$ cat src/rtl/pulse_burst_detector_if.sv
// Signal bundle between a pulse source (master) and the burst detector (slave).
// burst_valid is a one-cycle strobe with no ready: results are taken that cycle or read later from the held outputs.
interface pulse_burst_detector_if #(
  parameter int WIDTH_BITS = 8,
  parameter int COUNT_BITS = 4
);
  logic                  signal;
  logic                  burst_valid;
  logic [COUNT_BITS-1:0] burst_count;
  logic [WIDTH_BITS-1:0] high_width;
  logic [WIDTH_BITS-1:0] low_width;
  logic                  overflow;
  logic                  busy;
  logic [1:0]            state;

  modport master (
    output signal,
    input  burst_valid, burst_count, high_width, low_width, overflow, busy, state
  );

  modport slave (
    input  signal,
    output burst_valid, burst_count, high_width, low_width, overflow, busy, state
  );
endinterface

$ cat src/rtl/pulse_burst_detector.sv
// Measures pulse count, last high width and last low gap of a burst on an
// asynchronous pulse line; reports once the line has stayed low for GAP_CYCLES.
module pulse_burst_detector #(
  parameter int WIDTH_BITS = 8,
  parameter int COUNT_BITS = 4,
  parameter int GAP_CYCLES = 16
) (
  input  logic                  clock,
  input  logic                  reset,
  pulse_burst_detector_if.slave bus
);

  typedef enum logic [1:0] {IDLE = 2'd0, HIGH = 2'd1, LOW = 2'd2, DONE = 2'd3} state_t;

  localparam logic [WIDTH_BITS-1:0] W_MAX    = '1;
  localparam logic [COUNT_BITS-1:0] C_MAX    = '1;
  localparam logic [WIDTH_BITS-1:0] W_ONE    = WIDTH_BITS'(1);
  localparam logic [COUNT_BITS-1:0] C_ONE    = COUNT_BITS'(1);
  localparam logic [WIDTH_BITS-1:0] GAP_LAST = WIDTH_BITS'(GAP_CYCLES - 1);

  state_t                state;
  logic                  s1, s2, s_prev;
  logic [WIDTH_BITS-1:0] hi_cnt, lo_cnt, hi_last, lo_last;
  logic [COUNT_BITS-1:0] pcnt;
  logic                  ovf_int;

  logic                  burst_valid_r;
  logic [COUNT_BITS-1:0] burst_count_r;
  logic [WIDTH_BITS-1:0] high_width_r, low_width_r;
  logic                  overflow_r;

  logic rise, fall;
  assign rise = s2 & ~s_prev;
  assign fall = ~s2 & s_prev;

  always_ff @(posedge clock) begin
    if (reset) begin
      state         <= IDLE;
      s1            <= 1'b0;
      s2            <= 1'b0;
      s_prev        <= 1'b0;
      hi_cnt        <= '0;
      lo_cnt        <= '0;
      hi_last       <= '0;
      lo_last       <= '0;
      pcnt          <= '0;
      ovf_int       <= 1'b0;
      burst_valid_r <= 1'b0;
      burst_count_r <= '0;
      high_width_r  <= '0;
      low_width_r   <= '0;
      overflow_r    <= 1'b0;
    end else begin
      s1            <= bus.signal;
      s2            <= s1;
      s_prev        <= s2;
      burst_valid_r <= 1'b0;
      case (state)
        // DONE lasts one cycle but accepts a new burst exactly like IDLE.
        IDLE, DONE: begin
          if (rise) begin
            hi_cnt  <= W_ONE;
            pcnt    <= C_ONE;
            lo_last <= '0;
            ovf_int <= 1'b0;
            state   <= HIGH;
          end else begin
            state   <= IDLE;
          end
        end
        HIGH: begin
          if (fall) begin
            hi_last <= hi_cnt;
            lo_cnt  <= W_ONE;
            state   <= LOW;
          end else if (s2 && hi_cnt != W_MAX) begin
            hi_cnt <= hi_cnt + W_ONE;
            if (hi_cnt == W_MAX - W_ONE) ovf_int <= 1'b1;
          end
        end
        LOW: begin
          if (!s2) begin
            if (lo_cnt == GAP_LAST) begin
              state         <= DONE;
              burst_valid_r <= 1'b1;
              burst_count_r <= pcnt;
              high_width_r  <= hi_last;
              low_width_r   <= lo_last;
              overflow_r    <= ovf_int;
            end else if (lo_cnt != W_MAX) begin
              lo_cnt <= lo_cnt + W_ONE;
              if (lo_cnt == W_MAX - W_ONE) ovf_int <= 1'b1;
            end
          end else begin
            // s2 high while in LOW is always a rising edge.
            lo_last <= lo_cnt;
            hi_cnt  <= W_ONE;
            if (pcnt != C_MAX) begin
              pcnt <= pcnt + C_ONE;
              if (pcnt == C_MAX - C_ONE) ovf_int <= 1'b1;
            end
            state   <= HIGH;
          end
        end
        default: state <= IDLE;
      endcase
    end
  end

  assign bus.burst_valid = burst_valid_r;
  assign bus.burst_count = burst_count_r;
  assign bus.high_width  = high_width_r;
  assign bus.low_width   = low_width_r;
  assign bus.overflow    = overflow_r;
  assign bus.busy        = (state == HIGH) || (state == LOW);
  assign bus.state       = state;

endmodule

$ cat src/flat_wrapper.sv
// flat-port wrapper written by rule: the top's interface ports become plain ports
module pulse_burst_detector_flat 
#(
  parameter int WIDTH_BITS = 8,
  parameter int COUNT_BITS = 4,
  parameter int GAP_CYCLES = 16
)
  (clock, reset, bus_signal, bus_burst_valid, bus_burst_count, bus_high_width, bus_low_width, bus_overflow, bus_busy, bus_state);
  pulse_burst_detector_if #(.WIDTH_BITS(WIDTH_BITS), .COUNT_BITS(COUNT_BITS)) bus_i ();
  input  logic clock;
  input  logic reset;
  input wire logic [$bits(bus_i.signal)-1:0] bus_signal;
  output wire logic [$bits(bus_i.burst_valid)-1:0] bus_burst_valid;
  output wire logic [$bits(bus_i.burst_count)-1:0] bus_burst_count;
  output wire logic [$bits(bus_i.high_width)-1:0] bus_high_width;
  output wire logic [$bits(bus_i.low_width)-1:0] bus_low_width;
  output wire logic [$bits(bus_i.overflow)-1:0] bus_overflow;
  output wire logic [$bits(bus_i.busy)-1:0] bus_busy;
  output wire logic [$bits(bus_i.state)-1:0] bus_state;
  assign bus_i.signal = bus_signal;
  assign bus_burst_valid = bus_i.burst_valid;
  assign bus_burst_count = bus_i.burst_count;
  assign bus_high_width = bus_i.high_width;
  assign bus_low_width = bus_i.low_width;
  assign bus_overflow = bus_i.overflow;
  assign bus_busy = bus_i.busy;
  assign bus_state = bus_i.state;
  pulse_burst_detector #(.WIDTH_BITS(WIDTH_BITS), .COUNT_BITS(COUNT_BITS), .GAP_CYCLES(GAP_CYCLES)) u_core (.clock(clock), .reset(reset), .bus(bus_i));
endmodule
$ cat config.mk
export PLATFORM = ihp-sg13g2
export DESIGN_NAME = pulse_burst_detector_flat
export DESIGN_NICKNAME = d
export VERILOG_FILES = /design/src/rtl/pulse_burst_detector_if.sv /design/src/rtl/pulse_burst_detector.sv /design/src/flat_wrapper.sv
export SDC_FILE = /design/constraint.sdc
export NUM_CORES = 1
export LEC_CHECK = 0
export BUFFER_PORTS_ARGS = -buffer_cell sg13g2_buf_2
export CAP_MARGIN = 20
export CORE_AREA = 18 18 119 122
export CTS_BUF_LIST = sg13g2_buf_4
export DETAILED_ROUTE_END_ITERATION = 10
export DIE_AREA = 0 0 137 140
export PLACE_DENSITY = 0.76
export SYNTH_ARGS = -nofsm -noshare
export SYNTH_HDL_FRONTEND = slang
export SYNTH_SLANG_ARGS = --single-unit
export TNS_END_PERCENT = 100
$ cat constraint.sdc
create_clock -name clock -period 2.41 [get_ports clock]
set_input_delay 0.241 -clock clock [delete_from_list [all_inputs] [get_ports clock]]
set_output_delay 0.241 -clock clock [all_outputs]
set_load 0.05 [all_outputs]
$ cat ihp-sg13g2_excerpts/config.mk
# From ihp-sg13g2/config.mk (excerpt)
# The design's config.mk overrides what is set with ?=.
export DONT_USE_CELLS += \
sg13g2_lgcp_1 \
sg13g2_sighold \
sg13g2_slgcp_1 \
sg13g2_dfrbp_2
export CORE_MARGIN ?= 17.5
export PLACE_DENSITY ?= 0.65
export MIN_ROUTING_LAYER    ?= Metal2
export MAX_ROUTING_LAYER    ?= Metal5
$ cat ihp-sg13g2_excerpts/tech.lef
# From ihp-sg13g2/lef/sg13g2_tech.lef (excerpt)
LAYER Metal1
  TYPE ROUTING ;
  DIRECTION HORIZONTAL ;
  PITCH 0.42 ;
  WIDTH 0.16 ;
END Metal1
LAYER Metal2
  TYPE ROUTING ;
  DIRECTION VERTICAL ;
  PITCH 0.48 ;
  WIDTH 0.20 ;
END Metal2
LAYER Metal3
  TYPE ROUTING ;
  DIRECTION HORIZONTAL ;
  PITCH 0.42 ;
  WIDTH 0.20 ;
END Metal3
LAYER Metal4
  TYPE ROUTING ;
  DIRECTION VERTICAL ;
  PITCH 0.48 ;
  WIDTH 0.20 ;
END Metal4
LAYER Metal5
  TYPE ROUTING ;
  DIRECTION HORIZONTAL ;
  PITCH 0.42 ;
  WIDTH 0.20 ;
END Metal5
# From ihp-sg13g2/lef/sg13g2_stdcell.lef (excerpt)
SITE CoreSite
  CLASS CORE ;
  SIZE 0.48 BY 3.78 ;
END CoreSite
$ cat ihp-sg13g2_excerpts/setRC.tcl
# From ihp-sg13g2/setRC.tcl (excerpt)
# kohm/um and pF/um, for estimates until the routed wires are extracted.
set_layer_rc -layer Metal2 -resistance 2.53519E-03 -capacitance 1.69121E-04
set_layer_rc -layer Metal3 -resistance 1.54329E-03 -capacitance 1.82832E-04
set_layer_rc -layer Metal4 -resistance 6.31424E-04 -capacitance 1.66454E-04
set_layer_rc -layer Metal5 -resistance 6.84051E-04 -capacitance 8.57431E-05
set_wire_rc -signal -resistance 2.07259E-03 -capacitance 1.73072E-04
set_wire_rc -clock -resistance 2.48603E-03 -capacitance 1.44812E-04
$ cat ihp-sg13g2_excerpts/cells.lib
/* Excerpt of the cell library that the flow read, with its values unchanged. Cells: for some kinds
   of gate, the type with the most instances after synthesis of run 1. Some cells of the worst setup
   path after layout of run 1 are included. Delay tables are given for some arcs of that path.
   Everything else is left out. */
/* ihp-sg13g2/lib/sg13g2_stdcell_typ_1p20V_25C.lib */
library (sg13g2_stdcell_typ_1p20V_25C) {
  delay_model : table_lookup;
  capacitive_load_unit (1,pf);
  leakage_power_unit : "1pW";
  time_unit : "1ns";
  voltage_unit : "1V";
  input_threshold_pct_fall : 50;
  input_threshold_pct_rise : 50;
  nom_temperature : 25;
  nom_voltage : 1.2;
  output_threshold_pct_fall : 50;
  output_threshold_pct_rise : 50;
  slew_lower_threshold_pct_fall : 20;
  slew_lower_threshold_pct_rise : 20;
  slew_upper_threshold_pct_fall : 80;
  slew_upper_threshold_pct_rise : 80;
  operating_conditions (sg13g2_stdcell_typ_1p20V_25C) {
    process : 1;
    temperature : 25;
    voltage : 1.2;
  }
  lu_table_template (TIMING_DELAY_7x7ds1) {
    variable_1 : input_net_transition;
    variable_2 : total_output_net_capacitance;
  }
  cell (sg13g2_a21oi_1) {
    area : 9.072;
    cell_leakage_power : 114.477;
    pin (Y) {
      direction : "output";
      function : "!((A1*A2)+B1)";
      max_capacitance : 0.3;
      timing () {
        related_pin : "A2";
        timing_sense : negative_unate;
        timing_type : combinational;
        cell_fall (TIMING_DELAY_7x7ds1) {
          index_1 ("0.0186, 0.0966, 0.174, 0.3294, 0.6408, 1.263, 2.5074");
          index_2 ("0.001, 0.0234, 0.039, 0.0648, 0.108, 0.18, 0.3");
          values ( \
            "0.0437264, 0.138243, 0.202253, 0.307777, 0.484323, 0.777835, 1.26719", \
            "0.0725252, 0.175583, 0.240124, 0.345771, 0.522307, 0.816419, 1.30523", \
            "0.0914559, 0.207923, 0.275062, 0.381905, 0.558629, 0.85247, 1.34211", \
            "0.117786, 0.261257, 0.336195, 0.449849, 0.629933, 0.924408, 1.41415", \
            "0.153592, 0.344823, 0.436272, 0.566693, 0.762833, 1.06775, 1.55973", \
            "0.200996, 0.46861, 0.587389, 0.752247, 0.983912, 1.32493, 1.84301", \
            "0.265774, 0.637842, 0.805929, 1.027, 1.32473, 1.73945, 2.33171" \
          );
        }
      }
    }
    pin (A1) {
      direction : "input";
      capacitance : 0.00301392;
    }
    pin (A2) {
      direction : "input";
      capacitance : 0.00304949;
    }
    pin (B1) {
      direction : "input";
      capacitance : 0.00287829;
    }
  }
  cell (sg13g2_dfrbpq_1) {
    area : 48.9888;
    cell_leakage_power : 510.516;
    pin (Q) {
      direction : "output";
      function : "IQ";
      max_capacitance : 0.3;
      timing () {
        related_pin : "CLK";
        timing_sense : non_unate;
        timing_type : rising_edge;
        cell_rise (TIMING_DELAY_7x7ds1) {
          index_1 ("0.0186, 0.0966, 0.174, 0.3294, 0.6408, 1.263, 2.5074");
          index_2 ("0.001, 0.0234, 0.039, 0.0648, 0.108, 0.18, 0.3");
          values ( \
            "0.156312, 0.221556, 0.264872, 0.336742, 0.456284, 0.655461, 0.98727", \
            "0.193883, 0.259702, 0.303134, 0.374646, 0.494267, 0.693571, 1.02603", \
            "0.219552, 0.28525, 0.328671, 0.400172, 0.519756, 0.718981, 1.05283", \
            "0.258003, 0.323679, 0.367198, 0.438686, 0.558207, 0.75734, 1.0894", \
            "0.313349, 0.378983, 0.422406, 0.494019, 0.613563, 0.812697, 1.14462", \
            "0.389671, 0.455303, 0.498808, 0.570266, 0.689911, 0.889149, 1.22102", \
            "0.492522, 0.55849, 0.601935, 0.673454, 0.793027, 0.992345, 1.32417" \
          );
        }
      }
    }
    pin (CLK) {
      direction : "input";
      capacitance : 0.00276968;
    }
    pin (D) {
      direction : "input";
      capacitance : 0.00141962;
    }
    pin (RESET_B) {
      direction : "input";
      capacitance : 0.00508666;
    }
    ff (IQ,IQN) {
      clear : "RESET_B'";
      clocked_on : "CLK";
      next_state : "D";
    }
  }
  cell (sg13g2_nand2_1) {
    area : 7.2576;
    cell_leakage_power : 81.2456;
    pin (Y) {
      direction : "output";
      function : "!(A*B)";
      max_capacitance : 0.3;
    }
    pin (A) {
      direction : "input";
      capacitance : 0.00288593;
    }
    pin (B) {
      direction : "input";
      capacitance : 0.00297812;
    }
  }
  cell (sg13g2_nor2b_1) {
    area : 9.072;
    pin (Y) {
      direction : "output";
      function : "!(A+!B_N)";
      max_capacitance : 0.3;
      timing () {
        related_pin : "B_N";
        timing_sense : positive_unate;
        timing_type : combinational;
        cell_rise (TIMING_DELAY_7x7ds1) {
          index_1 ("0.0186, 0.0966, 0.174, 0.3294, 0.6408, 1.263, 2.5074");
          index_2 ("0.001, 0.0234, 0.039, 0.0648, 0.108, 0.18, 0.3");
          values ( \
            "0.0718906, 0.203199, 0.292994, 0.441362, 0.689935, 1.10338, 1.79305", \
            "0.105429, 0.236985, 0.327056, 0.475574, 0.724119, 1.13847, 1.82787", \
            "0.126989, 0.258726, 0.348764, 0.49739, 0.746092, 1.15988, 1.85035", \
            "0.15766, 0.290193, 0.380441, 0.529099, 0.777586, 1.19165, 1.88131", \
            "0.199678, 0.335331, 0.425212, 0.574097, 0.822785, 1.23694, 1.92687", \
            "0.257633, 0.399417, 0.489182, 0.638048, 0.887326, 1.3009, 1.99071", \
            "0.33249, 0.488753, 0.578974, 0.728364, 0.977157, 1.39116, 2.08124" \
          );
        }
      }
    }
    pin (A) {
      direction : "input";
      capacitance : 0.00292348;
    }
    pin (B_N) {
      direction : "input";
      capacitance : 0.00226593;
    }
  }
}
* Word level (Yosys, flattened, before mapping)
Cells that the tools add are included.
Word-level totals: bits in registers 64, input bits 3, output and inout bits 25, word-level logic and storage cells 98
Cells by class: add/subtract/negate cells 3, equality and inequality tests 26, muxes and demuxes 34, bitwise gates (word level) 5, reduce and logical (&&, ||, !) cells 15
Operators by type and width (count):
- $mux W8 | 10
- $pmux W8 S2 | 2
- $pmux W8 S3 | 1
- $add A8 B1 Y8 const B | 2
- $eq A8 B8 Y1 const B | 2
- $ne A8 B8 Y1 const B | 2
- $ne A2 B1 Y1 const B | 7
- $mux W1 | 12
- $mux W4 | 3
- $ne A3 B1 Y1 const B | 3
- $reduce_and A9 Y1 | 1
- $eq A8 B4 Y1 const B | 1
- $pmux W4 S2 | 1
- $reduce_and A4 Y1 | 2
- $mux W2 | 3
- $ne A2 B2 Y1 const B | 3
- $ne A3 B3 Y1 const B | 2
- $pmux W2 S3 | 1
- $reduce_and A3 Y1 | 2
- $reduce_and A5 Y1 | 1
- $add A4 B1 Y4 const B | 1
- $eq A2 B2 Y1 const B | 2
- $eq A4 B4 Y1 const B | 1
- $ne A4 B4 Y1 const B | 1
- 12 further kinds | 17

* Logic depth before layout (Yosys ltp)
Gate-level depths: netlist of run 1.
word-level depth 6, depth in mapped cells 7

* Least setup slack after synthesis of run 1
OpenSTA, ideal clock, no wires.
path type register to register, start reg u_core.state[0] (netlist: u_core.bus.state[0]), end reg u_core.hi_cnt[0], data arrival time 1120 ps, required time 2286 ps, path slack 1166 ps, cell stages (with the launch flop) 7, buffers on the path 1, clock period less this slack 1244 ps, cells stage by stage dfrbpq_1 -> buf_8 -> nor2b_1 -> nand2_1 -> o21ai_1 -> mux2_2 -> nor2_1
On the way: word-level cells in the longest chain between the ends 4, elaborated cells between the ends (all ways) 11
RTL lines:
- start: declaration | RTL line pulse_burst_detector.sv:21 | state_t state;
- start signal: assignment | RTL line pulse_burst_detector.sv:38 | state <= IDLE;
- start signal: assignment | RTL line pulse_burst_detector.sv:66 | state <= HIGH;
- start signal: assignment | RTL line pulse_burst_detector.sv:68 | state <= IDLE;
- $eq A2 B2 Y1 / $logic_not A2 Y1 (equally long branches) | RTL line pulse_burst_detector.sv:58 | case (state)
- $reduce_or A2 Y1 | RTL line pulse_burst_detector.sv:58
- $ne A2 B1 Y1 (no line)
- $reduce_and A4 Y1 (no line)
- end signal: assignment | RTL line pulse_burst_detector.sv:77 | hi_cnt <= hi_cnt + W_ONE;
- end: declaration | RTL line pulse_burst_detector.sv:23 | logic [WIDTH_BITS-1:0] hi_cnt, lo_cnt, hi_last, lo_last;
Parallel ways exist; a longest one is shown, timed or not. A chain may end at the register's enable or synchronous reset.

* Worst setup path in the final report of run 1
start reg u_core.lo_cnt[0], end reg u_core.low_width_r[6] (netlist: u_core.bus.low_width[6])
On the way: word-level cells in the longest chain between the ends 2
RTL lines:
- start: declaration | RTL line pulse_burst_detector.sv:23
- start signal: assignment | RTL line pulse_burst_detector.sv:91 | lo_cnt <= lo_cnt + W_ONE;
- $eq A8 B4 Y1 | RTL line pulse_burst_detector.sv:83 | if (lo_cnt == GAP_LAST) begin
- $reduce_and A3 Y1 (no line)
- end signal: assignment | RTL line pulse_burst_detector.sv:88 | low_width_r <= lo_last;
- end: declaration | RTL line pulse_burst_detector.sv:29 | logic [WIDTH_BITS-1:0] high_width_r, low_width_r;
Every way passes these cells.

* Use of the excerpt's cells after synthesis of run 1
Instances and area:
- nand2_1 | count 67, area of all instances 486.3 µm²
- dfrbpq_1 | count 64, area of all instances 3135.3 µm²
- a21oi_1 | count 51, area of all instances 462.7 µm²
- nor2b_1 | count 9, area of all instances 81.6 µm²
- types not in the excerpt (28) | count 135, area of all instances 1287.9 µm²
- all cells | count 326, area of all instances 5453.8 µm²

* Slew, load and delay along the final worst setup path of run 1
Loads are pin plus wire capacitance. Wire resistance can move a delay away from a plain table lookup.
Start of the path: path type register to register, clock arrival at the launching flip-flop 0.2792 ns
Arcs:
- dfrbpq_1 | timing arc CLK -> Q, edges rise -> rise, wire delay to the input 0.0000 ns, input transition 0.0362 ns, fanout 8, load 0.0333 pF, arc delay 0.2573 ns, arrival at the output 0.5366 ns
- and4_1 | timing arc A -> X, edges rise -> rise, wire delay to the input 0.0005 ns, input transition 0.1404 ns, fanout 4, load 0.0160 pF, arc delay 0.2142 ns, arrival at the output 0.7512 ns
- nor2b_1 | timing arc B_N -> Y, edges rise -> rise, wire delay to the input 0.0002 ns, input transition 0.0889 ns, fanout 3, load 0.0202 pF, arc delay 0.2151 ns, arrival at the output 0.9664 ns
- nand2_1 | timing arc B -> Y, edges rise -> fall, wire delay to the input 0.0002 ns, input transition 0.1834 ns, fanout 8, load 0.0341 pF, arc delay 0.2458 ns, arrival at the output 1.2124 ns
- buf_1 | timing arc A -> X, edges fall -> fall, wire delay to the input 0.0003 ns, input transition 0.2149 ns, fanout 8, load 0.0363 pF, arc delay 0.2000 ns, arrival at the output 1.4126 ns
- nand2_1 | timing arc B -> Y, edges fall -> rise, wire delay to the input 0.0011 ns, input transition 0.1192 ns, fanout 1, load 0.0077 pF, arc delay 0.0823 ns, arrival at the output 1.4961 ns
- a21oi_1 | timing arc A2 -> Y, edges rise -> fall, wire delay to the input 0.0001 ns, input transition 0.0605 ns, fanout 1, load 0.0051 pF, arc delay 0.0772 ns, arrival at the output 1.5734 ns
At the end point: data arrival time 1.5734 ns, required time 2.5688 ns, path slack 0.9954 ns

==> flow_summary.yaml, run 1 <==
layout:
  area_growth_pct: 16.9
  drive_gt1_share_pct: 11.0
  diodes: 0
  final_common_cell: "nand2_1"
  regArea_mm2: 0.00314
  multi_input_area_mm2: 0.00208
  final_cell_area_mm2: 0.00637
  layout_common_cells: "67 x nand2_1, 64 x dfrbpq_1, 64 x tiehi"
  fill_cells: 532
  nets: 441
sta:
  fin_crit_sh_pct: 58.7
  holdWs_ns: 0.110
  drv_fanout: 1
  setup_viol: 0
  grt_setup_unrepaired: "no"
  setup_tns_ns: 0
  maxSlewHeadroom_pct: 86.1
  timing.fmax_mhz: 707
  period_needed_ns: 1.41
  skew_ns: 0.00608
  hold_violations: 0
  slew_violations: 0
  worst_pin_slew_ns: 0.349
worst_setup_path:
  crit_required_ns: 2.57
  startpoint_type: "flop"
  cp_cell_sequence: "and4_1 > nor2b_1 > nand2_1 > buf_1 > nand2_1 > a21oi_1"
  r2r_slack_ns: 1.0
  slowest_delay_ns: 0.26
  path_buf_inv: 1
  reg2reg_to: "u_core.bus.low_width[6]$_SDFFE_PP0P_"
  crit_path_frequent_cell: "nand2_1"
  endpoint_kind: "flop"
  critPathArrivalTime_ns: 1.57
  criticalPathCategory: "flop to flop"
  reg2reg_depth: 6
  critPathSlowestCell: "dfrbpq_1"
  r2r_start: "u_core.lo_cnt[0]$_SDFFE_PP0P_"
  critPathTopFamily: "simple AND/OR/NAND/NOR gates"
  path_max_fanout: 8
yosys:
  synth_cell_types: 32
  synth_flop_cell: "dfrbpq_1"
  netlist_top_cells_area: "dfrbpq_1 57%, nand2_1 8.9%, a21oi_1 8.5%"
  avgSynthCellArea_um2: 16.7
  ys_seq_area_share_pct: 57.5
  ys_ff_latch: 64
  syn_area_mm2: 0.00545
  synthCells: 326
  synth_area_leader_cell: "dfrbpq_1"
  yosysTopAreaCellShare_pct: 57.5
  synth_warnings: 1
power:
  power_density_mw_per_mm2: 312
  peakVddDrop_uv: 3280
  power.leakage_nw: 265
outcome:
  status: "finished, violations left"
  violations: "max-fanout violations"
floorplanning:
  rows: 27
  dieArea_mm2: 0.0192
  io_pins: 28
  initial_core_util_pct: 53.3
  fp.dieW_um: 137
  tap_cells: 0
  dieHeight_um: 140
  core_mm2: 0.0102
global_route:
  grt_overflow: 0
  gr-usage-all-layers_pct: 6.78
  grt_pass1_vias: 2477
  grt_pass1_wl_mm: 14.7
  antenna_found_initial: 0
  grt_max_degree: 17
route:
  drt_iter0_drc: 189
  wire_per_inst_um: 20.0
  num_vias: 2470
  drt_wl_total_mm: 8.70
  drtPass1Iterations: 4
  routed_via_density: 5.67
  drc: 0
  ant_nets: 0
place:
  dp.final_hpwl_mm: 6.58
  port-buffer-count: 27
  placed_area_mm2: 0.00613
  gp_congestion: 0.466
min_path:
  hp-class: "input port to flop"
  min_to: "u_core.s1$_SDFF_PP0_"
  min_from: "bus_signal"
  hold_depth: 2
clock_network:
  cts_tree: "done"
  postCtsHoldBufs: 0
  ctsResizeCount: 0
  clkTransAtPathRegs_ns: 0.04
  cts_buffers: 17
  clock_latency_ns: 0.28
  htreeDepth: 4
  postCtsSetupBuffers: 0
  cts-root-buf: "buf_4"
  cts_sinks: 64
  cts_buffer_depth: 2
job:
  drv_cap: 0
kinds of logic after synthesis:
| family | Yosys count | synth area share (%) |
|---|---|---|
| compound gates | 76 | 13.3 |
| simple gates | 154 | 24.0 |
| flops | 64 | 57.5 |
| other cells | 1 | 0.133 |
| buf+inv | 28 | 4.26 |
| xor+xnor | 2 | 0.532 |
| mux | 1 | 0.366 |
power by group:
part	total [W]	switching, W	internal (W)
Clock	0.000489	0.000233	0.000255
Sequential	0.00145	0.00000397	0.00144
Combinational	0.0000532	0.0000399	0.0000132
flip-flops by register name, summed over array words and instances (netlist names), 2 cells and up:
register	cells
u_core.bus.burst_count	4
u_core.hi_last	8
u_core.lo_cnt	8
u_core.pcnt	4
u_core.bus.state	2
u_core.lo_last	8
u_core.bus.low_width	8
u_core.hi_cnt	8
u_core.bus.high_width	8
cell usage after synthesis (all sizes together) (4+ instances only):
cell and n:
inv 12, nand2b 7, buf 16, a21oi 52
and4 5, o21ai 13, nor2 27, nand4 5
a22oi 8, nand3 9, nor4 4, nand2 67
nor2b 9, dfrbpq 64, nor3 11
layout make-up:
type                    count  share of cell area (%)
flip-flops and latches     64                    49.2
inverters                  12                    1.02
multi-input cells         233                    32.6
tie cells                  64                    7.29
clock buffers              17                    3.87
repair buffers             46                    6.01
metrics by stage:
step	power, W	instances	setup slack (ns)	util, %
after global placement	0.00151	419	1.05	59.8
after floorplan	0.00150	389	1.17	-
final	0.00199	436	0.995	62.3
after CTS	0.00200	436	0.995	62.3
after detailed placement	0.00151	419	1.04	59.8
after global routing	0.00205	436	0.855	62.3
worst max path at each step:
stage / from / to / slack [ns] / cells past startpoint
floorplan: u_core.bus.state[0]$_SDFFE_PP0P_ / u_core.hi_cnt[0]$_SDFFE_PP0P_ / 1.17 / 6
global placement: u_core.lo_cnt[0]$_SDFFE_PP0P_ / u_core.bus.burst_count[0]$_SDFFE_PP0P_ / 1.05 / 6
detailed placement: u_core.lo_cnt[0]$_SDFFE_PP0P_ / u_core.bus.high_width[1]$_SDFFE_PP0P_ / 1.04 / 6
CTS: u_core.lo_cnt[0]$_SDFFE_PP0P_ / u_core.bus.low_width[6]$_SDFFE_PP0P_ / 0.99 / 6
global route: u_core.lo_cnt[0]$_SDFFE_PP0P_ / u_core.bus.burst_count[3]$_SDFFE_PP0P_ / 0.85 / 6
finish: u_core.lo_cnt[0]$_SDFFE_PP0P_ / u_core.bus.low_width[6]$_SDFFE_PP0P_ / 1.0 / 6
metal layers:
| layer | vias to the layer above | track usage (%) | routed length [um] |
|---|---|---|---|
| Metal5 | - | 0 | 0 |
| Metal3 | 64 | 10.7 | 3840 |
| Metal1 | 1324 | - | - |
| Metal2 | 1082 | 17.4 | 4610 |
| Metal4 | 0 | 0 | 246 |
Note: power is estimated with default switching activity, not from simulation.
==> run 2: changes to the inputs <==
clock period = 1.4 ns   (was 2.41 ns; I/O delays follow)
==> flow_summary.yaml, run 2 (synthesis results as in run 1) <==
global_route:
  antenna_found_initial: 0
  grt_max_degree: 17
  gr-usage-all-layers_pct: 6.74
  grt_pass1_vias: 2464
  grt_overflow: 0
  grt_pass1_wl_mm: 14.6
sta:
  slew_violations: 0
  skew_ns: 0.00439
  period_needed_ns: 1.28
  fin_crit_sh_pct: 91.1
  setup_tns_ns: 0
  setup_viol: 0
  grt_setup_unrepaired: "no"
  maxSlewHeadroom_pct: 85.9
  worst_pin_slew_ns: 0.354
  hold_violations: 0
  timing.fmax_mhz: 784
  drv_fanout: 1
min_path:
  hold_depth: 1
  hp-class: "flop to flop"
clock_network:
  cts_sinks: 64
  clock_latency_ns: 0.28
  htreeDepth: 4
  cts-root-buf: "buf_4"
  clkTransAtPathRegs_ns: 0.04
  cts_buffers: 17
  cts_buffer_depth: 2
  cts_tree: "done"
route:
  drc: 0
  top_layer: "Metal4"
  wire_per_inst_um: 19.9
  metal4_length_um: 206
  routed_via_density: 5.62
  num_vias: 2506
  dr_wl_metal3_mm: 3.73
  drt_wl_total_mm: 8.86
  ant_nets: 0
  drt_iter0_drc: 169
  drtPass1Iterations: 4
  wl_metal2_mm: 4.92
worst_setup_path:
  reg2reg_depth: 6
  criticalPathCategory: "flop to flop"
  critPathTopFamily: "simple AND/OR/NAND/NOR gates"
  crit_cells: 6
  critPathSlowestCell: "dfrbpq_1"
  startpoint_type: "flop"
  path_buf_inv: 1
  critPathArrivalTime_ns: 1.42
  cp_cell_sequence: "and4_1 > nor2b_1 > and2_1 > buf_1 > nand2_1 > a21oi_1"
  endpoint_kind: "flop"
  slowest_delay_ns: 0.23
  crit_required_ns: 1.55
  path_max_fanout: 7
job:
  drv_cap: 0
layout:
  final_common_cell: "nand2_1"
  fill_cells: 557
  diodes: 0
  area_growth_pct: 18.8
  layout_common_cells: "67 x nand2_1, 64 x dfrbpq_1, 64 x tiehi"
  drive_gt1_share_pct: 11.4
  nets: 451
floorplanning:
  dieHeight_um: 140
  core_mm2: 0.0102
  rows: 27
  fp.dieW_um: 137
  io_pins: 28
  dieArea_mm2: 0.0192
  tap_cells: 0
  initial_core_util_pct: 53.3
place:
  dp.final_hpwl_mm: 6.65
  gp_congestion: 0.468
  port-buffer-count: 27
outcome:
  violations: "max-fanout violations"
  status: "finished, violations left"
power:
  peakVddDrop_uv: 4780
  power_density_mw_per_mm2: 529
  power.leakage_nw: 255
  finalPower_w: 0.00343
==> run 2: changes by cell type in the layout (fill, tap and decap cells not counted) <==
cell           change
buf_1              +5
buf_2              +1
buf_4              +2
dlygate4sd3_1      +2
==> run 2: layout make-up <==
| cell class | count | area (um^2) | area share (%) |
|---|---|---|---|
| clock buffer | 17 | 247 | 3.81 |
| tie | 64 | 464 | 7.17 |
| sequential | 64 | 3140 | 48.4 |
| timing repair buffer | 56 | 490 | 7.56 |
| inverter | 12 | 65.3 | 1.01 |
| multi-input combinational | 233 | 2080 | 32.1 |
==> run 2: report_power, final <==
part / switching [W] / internal (W) / total [W]
combinational: 0.0000684 / 0.0000271 / 0.0000955
clock: 0.000406 / 0.000440 / 0.000846
sequential: 0.00000719 / 0.00248 / 0.00249
total: 0.000481 / 0.00295 / 0.00343
==> run 2: worst paths after layout <==
check                                 from                                endpoint  slack (ns)
max          u_core.lo_cnt[1]$_SDFFE_PP0P_  u_core.bus.burst_count[2]$_SDFFE_PP0P_        0.12
min                   u_core.s1$_SDFF_PP0_                    u_core.s2$_SDFF_PP0_        0.26
max reg2reg  u_core.lo_cnt[1]$_SDFFE_PP0P_  u_core.bus.burst_count[2]$_SDFFE_PP0P_        0.12
min reg2reg           u_core.s1$_SDFF_PP0_                    u_core.s2$_SDFF_PP0_        0.26
==> run 2: what timing repair did <==
action | CTS | global route
gates resized for setup | 0 | 1
endpoints found under the hold margin | 1 | 1
hold buffers | 1 | 1
setup endpoints to repair | 0 | 9
setup buffers | 0 | 4
==> run 2: per-layer routing <==
layer	global-route usage, %	up-vias
Metal4	0	0
Metal1	-	1343
Metal5	0	-
Metal2	17.3	1108
Metal3	10.6	55
==> run 2: stage by stage <==
step           instances  setup WS, ns  utilization (%)  hold slack [ns]  area (um^2)
3_5_place_dp         423        0.0966             60.1            0.253         6160
2_1_floorplan        389         0.156                -            0.230         5910
5_1_grt              446        0.0217             63.3            0.275         6480
6_report             446         0.125             63.3            0.262         6480
4_1_cts              441        0.0796             62.7           0.0106         6420
3_3_place_gp         423         0.144             60.1            0.249         6160
==> run 3: changes to the inputs <==
==> constraint.sdc (replaced) <==
create_clock -name clock -period 1.4 [get_ports clock]
set_input_delay 0.07 -clock clock [delete_from_list [all_inputs] [get_ports clock]]
set_output_delay 0.07 -clock clock [all_outputs]
set_load 0.05 [all_outputs]
==> flow_summary.yaml, run 3 (synthesis results as in run 1) <==
sta:
  period_needed_ns: 1.26
  setup_tns_ns: 0
  slew_violations: 0
  setup_viol: 0
  grt_setup_unrepaired: "no"
  hold_violations: 0
  fin_crit_sh_pct: 90.3
  maxSlewHeadroom_pct: 85.8
  timing.fmax_mhz: 791
  skew_ns: 0.00459
  worst_pin_slew_ns: 0.357
  drv_fanout: 1
  holdWs_ns: 0.260
clock_network:
  htreeDepth: 4
  clock_latency_ns: 0.28
  cts_tree: "done"
  cts_buffers: 17
  cts_buffer_depth: 2
  cts_sinks: 64
  cts-root-buf: "buf_4"
  clkTransAtPathRegs_ns: 0.04
route:
  drc: 0
  routed_via_density: 5.59
  wl_metal2_mm: 4.89
  wire_per_inst_um: 19.9
  num_vias: 2505
  dr_wl_metal3_mm: 3.75
  drt_wl_total_mm: 8.90
  metal4_length_um: 262
  drt_iter0_drc: 205
  ant_nets: 0
  drtPass1Iterations: 4
worst_setup_path:
  path_max_fanout: 7
  endpoint_kind: "flop"
  crit_required_ns: 1.56
  startpoint_type: "flop"
  critPathArrivalTime_ns: 1.42
  criticalPathCategory: "flop to flop"
layout:
  regArea_mm2: 0.00314
  fin_util_pct: 63.4
  fill_cells: 548
  nets: 453
  layout_common_cells: "67 x nand2_1, 64 x dfrbpq_1, 64 x tiehi"
  final_common_cell: "nand2_1"
  multi_input_area_mm2: 0.00208
  area_growth_pct: 19.1
  diodes: 0
  drive_gt1_share_pct: 11.8
job:
  drv_cap: 0
floorplanning:
  io_pins: 28
  rows: 27
  dieHeight_um: 140
  tap_cells: 0
  dieArea_mm2: 0.0192
  core_mm2: 0.0102
  fp.dieW_um: 137
  initial_core_util_pct: 53.3
global_route:
  antenna_found_initial: 0
  grt_max_degree: 17
  grt_pass1_vias: 2528
  grt_overflow: 0
  grt_pass1_wl_mm: 15.0
  gr-usage-all-layers_pct: 6.97
power:
  power_frac_comb_pct: 2.8
  power_density_mw_per_mm2: 527
  p_sw_w: 0.000471
  peakVddDrop_uv: 4220
  swShare_pct: 13.8
  finalPower_w: 0.00342
  p_int_w: 0.00295
  power.leakage_nw: 255
  pwr-share-clk_pct: 24.4
  p_seq_share_pct: 72.8
min_path:
  hp-class: "flop to flop"
outcome:
  status: "finished, violations left"
  violations: "max-fanout violations"
place:
  gp_congestion: 0.463
  dp.final_hpwl_mm: 6.85
  port-buffer-count: 27
==> run 3: layout make-up <==
| class | count | area share [%] |
|---|---|---|
| repair buffers | 58 | 7.74 |
| tie cells | 64 | 7.15 |
| clock buffers | 17 | 3.80 |
| multi-input cells | 233 | 32.0 |
| inverters | 12 | 1.01 |
| flip-flops and latches | 64 | 48.3 |
==> run 3: per-layer routing <==
metal | vias up | GRT usage, % | share of wire (%)
Metal3 | 57 | 10.5 | 42
Metal2 | 1092 | 18.2 | 55
Metal5 | - | 0 | 0
Metal4 | 0 | 0.247 | 2.9
Metal1 | 1356 | - | -
==> run 3: timing repair <==
action | in CTS | in global routing
resized for setup | 0 | 1
endpoints found under the setup margin | 0 | 7
setup buffers | 0 | 1
endpoints found under the hold margin | 4 | 0
hold buffers | 2 | 0
==> run 3: power groups by stage <==
stage               logic (W)  registers, W  clock network [W]
floorplan           0.0000715       0.00252                  0
global placement    0.0000873       0.00252                  0
detailed placement  0.0000880       0.00252                  0
CTS                 0.0000917       0.00249           0.000859
global route         0.000107       0.00249           0.000944
finish              0.0000946       0.00249           0.000836
==> run 3: critical path, stage by stage, from the launching register on <==
cell	delay, ns
dfrbpq_1	0.18
and4_1	0.22
nor2b_1	0.19
nand2_1	0.25
buf_1	0.16
nand2_1	0.06
a21oi_1	0.07
==> run 3: through the flow <==
| stage | cell area [um^2] | std cells | setup slack, ns |
|---|---|---|---|
| after floorplan | 5910 | 389 | 0.156 |
| after global placement | 6200 | 428 | 0.150 |
| after detailed placement | 6200 | 428 | 0.0628 |
| after CTS | 6480 | 447 | 0.0537 |
| after global routing | 6490 | 448 | 0.0112 |
| final | 6490 | 448 | 0.136 |
==> run 3: path summary, 6_finish.rpt <==
kind | to | start | slack (ns) | depth (start not counted)
hold / removal | u_core.s2$_SDFF_PP0_ | u_core.s1$_SDFF_PP0_ | 0.26 | 1
setup / recovery | u_core.bus.high_width[4]$_SDFFE_PP0P_ | u_core.lo_cnt[2]$_SDFFE_PP0P_ | 0.14 | 6
setup reg to reg | u_core.bus.high_width[4]$_SDFFE_PP0P_ | u_core.lo_cnt[2]$_SDFFE_PP0P_ | 0.14 | 6
hold reg to reg | u_core.s2$_SDFF_PP0_ | u_core.s1$_SDFF_PP0_ | 0.26 | 1
